==> src/rtl/tc_timer_pkg.sv <==
`default_nettype none
// ============================================================================
// Module  : tc_timer_pkg
// Purpose : Shared timer/counter constants: bridge address bounds, register
//           offsets, CTRL bit positions, MODE and FSM state encodings.
// Rev     : 1.0  initial release
// ============================================================================
package tc_timer_pkg;

  // Bridge decode windows for the two timer instances
  localparam logic [31:0] C_TC0_BASE = 32'h0000_7F00;
  localparam logic [31:0] C_TC0_LAST = 32'h0000_7F0F;
  localparam logic [31:0] C_TC1_BASE = 32'h0000_7F10;
  localparam logic [31:0] C_TC1_LAST = 32'h0000_7F1F;

  localparam logic [1:0] C_REG_CTRL   = 2'b00;
  localparam logic [1:0] C_REG_PRESET = 2'b01;
  localparam logic [1:0] C_REG_COUNT  = 2'b10;
  localparam logic [1:0] C_REG_RSVD   = 2'b11;

  localparam int C_CTRL_EN      = 0;
  localparam int C_CTRL_MODE_LO = 1;
  localparam int C_CTRL_MODE_HI = 2;
  localparam int C_CTRL_IM      = 3;
  localparam int C_CTRL_W       = 4;

  localparam logic [1:0] C_MODE_ONESHOT = 2'b00;
  localparam logic [1:0] C_MODE_RELOAD  = 2'b01;

  typedef enum logic [1:0] {
    ST_IDLE = 2'b00,
    ST_LOAD = 2'b01,
    ST_CNT  = 2'b10,
    ST_INT  = 2'b11
  } tc_state_t;

endpackage
`default_nettype wire

==> src/rtl/tc_timer.sv <==
`default_nettype none
// ============================================================================
// Module  : tc_timer
// Purpose : Memory-mapped down-counting timer with one-shot / auto-reload
//           modes and a maskable interrupt.
// Rev     : 1.0  initial release
// ============================================================================
module tc_timer
  import tc_timer_pkg::*;
#(
  parameter int W = 32
) (
  input  logic        clk,
  input  logic        reset_n,
  input  logic [31:0] addr,
  input  logic        we,
  input  logic [31:0] din,
  output logic [31:0] dout,
  output logic        irq
);

  tc_state_t           r_state;
  tc_state_t           w_state_nxt;
  logic [C_CTRL_W-1:0] r_ctrl;
  logic [W-1:0]        r_preset;
  logic [W-1:0]        r_count;
  logic                r_flag;

  logic       w_en;
  logic [1:0] w_mode;
  logic       w_wr_ctrl;
  logic       w_wr_preset;
  logic       w_cnt_load;
  logic       w_cnt_dec;
  logic       w_flag_set;
  logic       w_flag_release;
  logic       w_en_clr;
  logic       w_unused_bits;

  assign w_en        = r_ctrl[C_CTRL_EN];
  assign w_mode      = r_ctrl[C_CTRL_MODE_HI:C_CTRL_MODE_LO];
  assign w_wr_ctrl   = we && (addr[3:2] == C_REG_CTRL);
  assign w_wr_preset = we && (addr[3:2] == C_REG_PRESET);

  assign w_unused_bits = ^{addr[31:4], addr[1:0], din[31:C_CTRL_W]};

  always_ff @(posedge clk or negedge reset_n) begin
    if (!reset_n) begin
      r_state <= ST_IDLE;
    end else begin
      r_state <= w_state_nxt;
    end
  end

  always_comb begin
    w_state_nxt    = r_state;
    w_cnt_load     = 1'b0;
    w_cnt_dec      = 1'b0;
    w_flag_set     = 1'b0;
    w_flag_release = 1'b0;
    w_en_clr       = 1'b0;
    case (r_state)
      ST_IDLE: begin
        if (w_en) begin
          w_state_nxt = ST_LOAD;
        end
      end
      ST_LOAD: begin
        w_cnt_load  = 1'b1;
        w_state_nxt = ST_CNT;
      end
      ST_CNT: begin
        if (!w_en) begin
          w_state_nxt = ST_IDLE;
        end else if (r_count != '0) begin
          w_cnt_dec = 1'b1;
        end else begin
          w_flag_set  = 1'b1;
          w_state_nxt = ST_INT;
        end
      end
      ST_INT: begin
        // Reload goes straight back to LOAD so the period is PRESET+3
        if (w_mode == C_MODE_RELOAD) begin
          w_flag_release = 1'b1;
          w_state_nxt    = ST_LOAD;
        end else begin
          w_en_clr    = 1'b1;
          w_state_nxt = ST_IDLE;
        end
      end
      default: begin
        w_state_nxt = ST_IDLE;
      end
    endcase
  end

  // A CPU write to CTRL overrides the FSM's one-shot EN clear
  always_ff @(posedge clk or negedge reset_n) begin
    if (!reset_n) begin
      r_ctrl <= '0;
    end else if (w_wr_ctrl) begin
      r_ctrl <= din[C_CTRL_W-1:0];
    end else if (w_en_clr) begin
      r_ctrl[C_CTRL_EN] <= 1'b0;
    end
  end

  always_ff @(posedge clk or negedge reset_n) begin
    if (!reset_n) begin
      r_preset <= '0;
    end else if (w_wr_preset) begin
      r_preset <= din[W-1:0];
    end
  end

  always_ff @(posedge clk or negedge reset_n) begin
    if (!reset_n) begin
      r_count <= '0;
    end else if (w_cnt_load) begin
      r_count <= r_preset;
    end else if (w_cnt_dec) begin
      r_count <= r_count - W'(1);
    end
  end

  // Setting wins over a same-edge clear so an expiry is never lost
  always_ff @(posedge clk or negedge reset_n) begin
    if (!reset_n) begin
      r_flag <= 1'b0;
    end else if (w_flag_set) begin
      r_flag <= 1'b1;
    end else if (w_wr_ctrl || w_flag_release) begin
      r_flag <= 1'b0;
    end
  end

  assign irq = r_flag & r_ctrl[C_CTRL_IM];

  always_comb begin
    dout = 32'h0;
    case (addr[3:2])
      C_REG_CTRL:   dout = 32'(r_ctrl);
      C_REG_PRESET: dout = 32'(r_preset);
      C_REG_COUNT:  dout = 32'(r_count);
      C_REG_RSVD:   dout = 32'h0;
      default:      dout = 32'h0;
    endcase
  end

endmodule
`default_nettype wire

==> config.mk <==
export PLATFORM = asap7
export DESIGN_NAME = tc_timer
export DESIGN_NICKNAME = d
export VERILOG_FILES = /design/src/rtl/tc_timer_pkg.sv /design/src/rtl/tc_timer.sv
export SDC_FILE = /design/constraint.sdc
export NUM_CORES = 1
export LEC_CHECK = 0
export BUFFER_PORTS_ARGS = -buffer_cell BUFx2_ASAP7_75t_R
export CELL_PAD_IN_SITES_DETAIL_PLACEMENT = 0
export CELL_PAD_IN_SITES_GLOBAL_PLACEMENT = 2
export CORE_ASPECT_RATIO = 0.5
export CORE_MARGIN = 1
export CORE_UTILIZATION = 33
export CORNER = TC
export CTS_BUF_LIST = BUFx16f_ASAP7_75t_R
export DETAILED_ROUTE_END_ITERATION = 10
export PLACE_DENSITY = 0.89
export SYNTH_ARGS = -nofsm -noshare
export SYNTH_HDL_FRONTEND = slang
export SYNTH_SLANG_ARGS = --single-unit
==> constraint.sdc <==
# times in ps, capacitances in fF
create_clock -name clk -period 290 [get_ports clk]
set_input_delay 58 -clock clk [delete_from_list [all_inputs] [get_ports clk]]
set_output_delay 58 -clock clk [all_outputs]
set_load 2 [all_outputs]
Yosys cells after proc, flatten, opt, wreduce, memory -nomap -nowiden
Cells that the tools add are included.

Register bits: 71. Bits of input ports: 67.

$add $sub $neg: 1. Eq/ne operators: 9. Reduce and logical (&&, ||, !) cells: 10. Bitwise gates (word level): 1. Multiplexer cells: 23.

Operators by type and width (count): $pmux W32 S4 (1); $mux W32 (2); $reduce_bool A32 Y1 (1); $sub A32 B1 Y32 const B (1); $mux W1 (16); $eq A2 B2 Y1 const B (4); $pmux W2 S4 (1); $eq A2 B1 Y1 const B (3); $mux W2 (3); $reduce_bool A2 Y1 (3); $logic_not A2 Y1 (2); $ne A3 B3 Y1 const B (1); $logic_and A1 B1 Y1 (2); $ne A2 B2 Y1 const B (1); $reduce_and A2 Y1 (1); $and A1 B1 Y1 (1); $logic_or A1 B1 Y1 (1).

Depth between registers and ports, before layout
Gate-level depths: netlist (run 1).

Depth after elaboration: 6. Mapped depth: 9. Mapped depth without buffers: 6.

Worst setup path after synthesis (run 1)
Ideal clock, no wire load.

Path type: register -> register. Start point: register r_count[11]. End point: register r_count[31]. Buffers on the path: 2. Path slack: -39.9 ps. Clock period less this slack: 329.9 ps. Setup time: 27.1 ps. Arrival time: 302.7 ps. Cell stages (with the launch flop): 9. Cell sequence: DFFASRHQNx1 -> AND4x1 -> AND5x2 -> AND4x2 -> OAI21x1 -> BUFx6f -> BUFx6f -> OA21x2 -> OAI22x1.

Word-level cells in the longest chain between the ends: 5. Elaborated cells between the ends (all ways): 8.

RTL lines: start: declaration (line tc_timer.sv:26) `logic [W-1:0] r_count;`; start signal: assignment (line tc_timer.sv:121) `r_count <= r_preset;`; start signal: assignment (line tc_timer.sv:123) `r_count <= r_count - W'(1);`; parallel branches: the longest is 5 deep, another holds $sub A32 B1 Y32.

Parallel ways; which one is timed is not known. The select of a mux whose other input is x is not followed. A chain may end at the register's enable or synchronous reset.

Worst setup path in the final report (run 1)
Start point: register r_count[5]. End point: register r_count[25].

The elaborated chain is that of the path after synthesis.

==> results of run 1 <==
-- power groups by stage --
stage | clock network [W] | logic, W | registers, W
finish | 0.000347 | 0.000821 | 0.000456
global placement | 0 | 0.000779 | 0.000458
floorplan | 0 | 0.000540 | 0.000489
global route | 0.000360 | 0.000856 | 0.000462
CTS | 0.000350 | 0.000817 | 0.000456
detailed placement | 0 | 0.000783 | 0.000459
-- state kept, by name, indices dropped and copies added (netlist names) --
| signal | count |
|---|---|
| r_ctrl | 4 |
| r_state | 2 |
| r_flag | 1 |
| r_count | 32 |
| r_preset | 32 |
-- critical path, stage by stage (launching register included) --
cell and delay, ps:
DFFASRHQNx1_ASAP7_75t_R 59, AND4x1_ASAP7_75t_R 35, AND5x2_ASAP7_75t_R 44, AND4x2_ASAP7_75t_R 51, OAI21x1_ASAP7_75t_R 28, BUFx3_ASAP7_75t_R 31, OA22x2_ASAP7_75t_R 27, NAND2x1_ASAP7_75t_R 11
-- through the flow --
| step | setup slack (ps) | std cells | hold slack, ps | instance area, sq um | total power, W |
|---|---|---|---|---|---|
| floorplan | -28.2 | 515 | 36.8 | 66.4 | 0.00103 |
| global placement | -17.4 | 693 | 65.4 | 77.2 | 0.00124 |
| detailed placement | -19.2 | 693 | 65.4 | 77.2 | 0.00124 |
| CTS | -16.8 | 715 | 28.6 | 81.6 | 0.00162 |
| global route | -27.1 | 715 | 29.6 | 81.6 | 0.00168 |
| finish | -18.6 | 715 | 28.5 | 81.6 | 0.00162 |
-- final cells by class --
class / instances / area (sq um) / area share
flip-flops and latches: 71 / 26.9 / 0.330
clock buffers: 9 / 2.89 / 0.0354
tie cells: 71 / 3.11 / 0.0380
clock inverters: 6 / 0.379 / 0.00464
inverters: 43 / 1.88 / 0.0230
well taps: 70 / 2.04 / 0.0250
repair buffers: 149 / 12.9 / 0.158
multi-input cells: 296 / 31.5 / 0.386
-- how the worst max path moves through the flow --
stage	to	slack [ps]	cells past startpoint
after global routing	r_count[12]	-27	7
after detailed placement	r_count[27]	-19	7
final	r_count[25]	-19	7
after global placement	r_count[26]	-17	7
after CTS	r_count[25]	-17	7
after floorplan	r_count[31]	-28	8
-- logic make-up after synthesis --
family,count (synthesis)
compound gates,140
xor+xnor,5
other cells,1
buf+inv,77
flops,71
simple gates,151
-- metal layers --
metal | vias up | track usage | wire length [microns] | share of wire
M4 | 63 | 0.0235 | 156 | 0.099
M1 | 1913 | - | - | -
M6 | 0 | 0 | 0 | 0
M3 | 310 | 0.144 | 707 | 0.45
M7 | - | 0 | 0 | 0
M5 | 0 | 0.0227 | 61 | 0.039
M2 | 2898 | 0.190 | 654 | 0.41
-- placed cells by master (no fill, tap or decap), drive strengths merged --
master	n
OAI22	33
AO221	10
AOI21	13
OR2	2
AO22	1
AOI211	1
AO32	7
AND4	18
AND3	20
TIEHI	71
BUF	158
INV	49
OA33	1
OR4	4
DFFASRHQN	71
OR3	19
XOR2	3
OA21	8
AND5	11
NAND2	12
OA22	2
OA211	3
AO21	53
XNOR2	2
NOR2	50
OAI21	8
AND2	15
-- what timing repair did --
action | 4_1_cts | 5_1_grt
cloned | 4 | 0
hold buffers | 0 | 0
setup endpoints to repair | 31 | 31
pin swaps | 16 | 8
setup buffers | 3 | 0
gates resized for setup | 12 | 1
==> impl_metrics.tcl, run 1 <==
set metrics [dict create \
    status "complete, but fails checks" \
    failing_checks "setup timing" \
    r2r_start "r_count[5]" \
    num_antenna_cells 0 \
    detail_route.drc_violations 0 \
    root_buffer "BUFx16f_ASAP7_75t_R" \
    finalCoreUtilization 0.443 \
    synthAdderAreaFrac 0 \
    critical_path.endpoint_type "flop" \
    synth_simple_gate_area_frac 0.225 \
    power-per-cell-area_nw_per_um2 19900 \
    synth_xor_xnor_area_share 0.0127 \
    setup_viol 31 \
    regToRegSetupSlack_ps -19 \
    timing_hold_violations_final 0 \
    synth_area_leader_cell "DFFASRHQNx1_ASAP7_75t_R" \
    fillers 983 \
    fp.dieArea_sq_um 254 \
    finalSetupTns_ps -426 \
    synth.yosys.seq_area_share 0.427 \
    timing.slew.headroom 0.703 \
    cts.htree.levels 3 \
    synth_seq_cells 71 \
    ir_drop_v 0.00566 \
    die_h_microns 11.8 \
    floorplan.io_pins 100 \
    synthMostInstantiatedCell "DFFASRHQNx1_ASAP7_75t_R" \
    leakagePower_nw 60.9 \
    skew_ps 3.68 \
    globalRoute.totalOverflow 0 \
    post_synth_main_area_contributors "DFFASRHQNx1_ASAP7_75t_R, OAI22x1_ASAP7_75t_R, AO21x1_ASAP7_75t_R" \
    routed_wire_per_std_cell_microns 2.21 \
    share_comb_of_total_power 0.505 \
    async_reset_ff_frac 1.00 \
    timing.setup.critical_path_class "flop to flop" \
    numCtsBuffers 9 \
    detail_route.vias_per_cell 7.25 \
    final.period_utilization 1.06 \
    rsz_0062_raised_after_global_routing "true" \
    cell_internal_pwr_w 0.00100 \
    core_region_area_sq_um 184 \
    initial_core_util 0.342 \
    finalMaxSlewViolations 0 \
    sequentialPowerShare 0.281 \
    vias_in_the_first_global_route 4835 \
    avgSynthCellArea_sq_um 0.142 \
    critPathMaxFanout 6 \
    die_span_x_microns 21.5 \
    setup.worst_path.start "r_count[5]" \
    rr_worst_depth 7 \
    clockPowerShare 0.214 \
    synth_comb_area_leader "compound AO/OA/AOI/OAI gates" \
    worst_pin_slew_ps 94.9 \
    tritoncts "done" \
    routed_via_count 5184 \
    post_route_cells_drive_above_1_share 0.324 \
    synthesis.yosys.warnings 1 \
    clkLatencyLatePin_ps 47 \
    grt_use_total 0.0775 \
    net_switching_fraction_of_the_power 0.381 \
    netSwitchingPower_w 0.000619 \
    clkTransAtPathRegs_ps 11 \
    hold_path_class "input port to async pin" \
    critical_path_required_ps 317 \
    clkSinkCount 71 \
    drt-pass1-iter-count 4 \
    postRouteWirelength_microns 1580 \
    post_synth_most_frequent_cells "DFFASRHQNx1_ASAP7_75t_R, AO21x1_ASAP7_75t_R, NOR2x1_ASAP7_75t_R, INVx1_ASAP7_75t_R, OAI22x1_ASAP7_75t_R" \
    half_perimeter_wire_length_of_the_detailed_placement_result_microns 1150 \
    max_cap_violations 0 \
    worstSetupStartpointType "flop" \
    netlist-cell-type-count 34 \
    min_period_ps 309 \
    postSynth.topFlopCell "DFFASRHQNx1_ASAP7_75t_R" \
    globalplace.congestion 0.556 \
    layout.nets 708 \
    port_buffers 69 \
    global_route_wire_length_before_repair_microns 2490 \
    synth-compound-area-share 0.255 \
    reg2reg_to "r_count[25]" \
    area_growth_syn_to_layout_pct 29.5 \
    rows 35 \
    post-route-worst-setup-slack_ps -18.6 \
    syn-cell-area_sq_um 63.0 \
    synthesis.instances 445 \
    grt_start_max_net_pins 65 \
    clock_tree.buffer_depth 2 \
    synth_largest_type_area_fraction 0.427 \
    antenna_violating_nets_post_route 0 \
    drt_iter0_markers 140 \
    worst-endpoint-arrival_ps 335 \
    achievable-frequency_mhz 3240 \
]
(Power assumes the default switching activity.)
==> run 2, diff against run 1 <==
Settings changed: CORE_ASPECT_RATIO 0.5 to not set.
==> impl_metrics.tcl, run 2 (synthesized netlist as in run 1, its figures left out) <==
set metrics [dict create \
    fp.dieArea_sq_um 250 \
    routed_wire_per_std_cell_microns 2.05 \
    p_total_w 0.00163 \
    global_route_wire_length_before_repair_microns 2420 \
    hold_path_class "input port to async pin" \
    cts.htree.levels 3 \
    floorplan.io_pins 100 \
    post_route_cells_drive_above_1_share 0.328 \
    leakagePower_nw 61.1 \
    globalplace.congestion 0.578 \
    layout.nets 713 \
    antenna_violating_nets_post_route 0 \
    numCtsBuffers 9 \
    critical_path.endpoint_type "flop" \
    die_h_microns 15.8 \
    grt_start_max_net_pins 60 \
    rsz_0062_raised_after_global_routing "true" \
    timing.slew.headroom 0.583 \
    timing.setup.critical_path_class "flop to flop" \
    fillers 964 \
    rows 50 \
    core_region_area_sq_um 186 \
    drt_iter0_markers 147 \
    half_perimeter_wire_length_of_the_detailed_placement_result_microns 1130 \
    setup_viol 32 \
    grt_use_total 0.0765 \
    worst-endpoint-arrival_ps 331 \
    finalCoreUtilization 0.444 \
    final_cell_mix "BUFx3_ASAP7_75t_R, DFFASRHQNx1_ASAP7_75t_R, TIEHIx1_ASAP7_75t_R" \
    route.m4.wl_microns 158 \
    timing_hold_violations_final 0 \
    final_common_cell "BUFx3_ASAP7_75t_R" \
    port_buffers 69 \
    skew_ps 3.98 \
    routed_via_count 5164 \
    initial_core_util 0.339 \
    worstSetupStartpointType "flop" \
    clkTransAtPathRegs_ps 10 \
    final.period_utilization 1.05 \
    worst_pin_slew_ps 134 \
    min_period_ps 304 \
    clkSinkCount 71 \
    multi_input_area_sq_um 31.4 \
    ir_drop_v 0.00475 \
    tritoncts "done" \
    area_growth_syn_to_layout_pct 31.0 \
    post-route-worst-setup-slack_ps -13.8 \
    status "complete, but fails checks" \
    achievable-frequency_mhz 3290 \
    failing_checks "setup timing" \
    regArea_sq_um 26.9 \
    postRouteWirelength_microns 1540 \
    die_span_x_microns 15.8 \
    finalSetupTns_ps -255 \
    root_buffer "BUFx16f_ASAP7_75t_R" \
    finalMaxSlewViolations 0 \
    layout_top_registers "r_count: 32 flops, r_preset: 32 flops, r_ctrl: 4 flops" \
    num_antenna_cells 0 \
    max_cap_violations 0 \
    detail_route.vias_per_cell 6.89 \
    clkLatencyLatePin_ps 49 \
    clock_tree.buffer_depth 2 \
    drt-pass1-iter-count 4 \
    critical_path_required_ps 318 \
    routed_length_on_m3_microns 745 \
    wl_m2_microns 581 \
    critPathMaxFanout 7 \
    globalRoute.totalOverflow 0 \
    timing.hold.ws_ps 15.3 \
    detail_route.drc_violations 0 \
    vias_in_the_first_global_route 4783 \
    power-per-cell-area_nw_per_um2 19700 \
]
## run 2: worst paths after layout
check | startpoint | to | slack [ps] | cells past startpoint
worst max register to register | r_count[8] | r_count[5] | -14 | 7
worst max-delay path | r_count[8] | r_count[5] | -14 | 7
worst min register to register | r_ctrl[1] | r_ctrl[1] | 65 | 1
min in group clk | din[16] | r_preset[16] | 30 | 2
max in group asynchronous | reset_n | r_preset[18] | 181 | 2
worst min-delay path | reset_n | r_preset[2] | 15 | 1
## run 2: metrics by stage
stage | setup WS, ps | std cells | area [sq um]
2_1_floorplan | -28.2 | 515 | 66.4
3_3_place_gp | -11.0 | 726 | 78.3
3_5_place_dp | -13.2 | 726 | 78.3
4_1_cts | -12.7 | 747 | 82.3
5_1_grt | -20.5 | 750 | 82.6
6_report | -13.8 | 750 | 82.6
## run 2: power breakdown
| group | internal [W] | switching (W) |
|---|---|---|
| clock | 0.000218 | 0.000128 |
| sequential | 0.000381 | 0.0000738 |
| combinational | 0.000414 | 0.000413 |
| total | 0.00101 | 0.000615 |
## run 2: final cells by class
cell class              instances  area share
clock inverters                 6     0.00459
well taps                     100      0.0353
repair buffers                153       0.158
tie cells                      71      0.0376
clock buffers                   9      0.0350
inverters                      43      0.0228
multi-input cells             297       0.381
flip-flops and latches         71       0.326
## run 2: what timing repair did
action                     CTS  global route
cloned                       1             1
setup buffers                5             2
setup endpoints to repair   28            32
hold buffers                 0             0
pin swaps                    9             0
resized for setup            5             1
## run 2: critical path: stages, from the launching register on
cell	delay, ps
DFFASRHQNx1_ASAP7_75t_R	59
AND4x1_ASAP7_75t_R	40
AND5x2_ASAP7_75t_R	37
AND4x2_ASAP7_75t_R	51
BUFx3_ASAP7_75t_R	27
OR3x1_ASAP7_75t_R	20
OA211x2_ASAP7_75t_R	27
AO221x1_ASAP7_75t_R	20
## run 2: routing by layer
layer	vias up	share of wire	global-route usage
M3	313	0.49	0.151
M4	42	0.10	0.0315
M6	0	0	0
M7	-	0	0
M1	1924	-	-
M5	0	0.033	0.0200
M2	2885	0.38	0.172
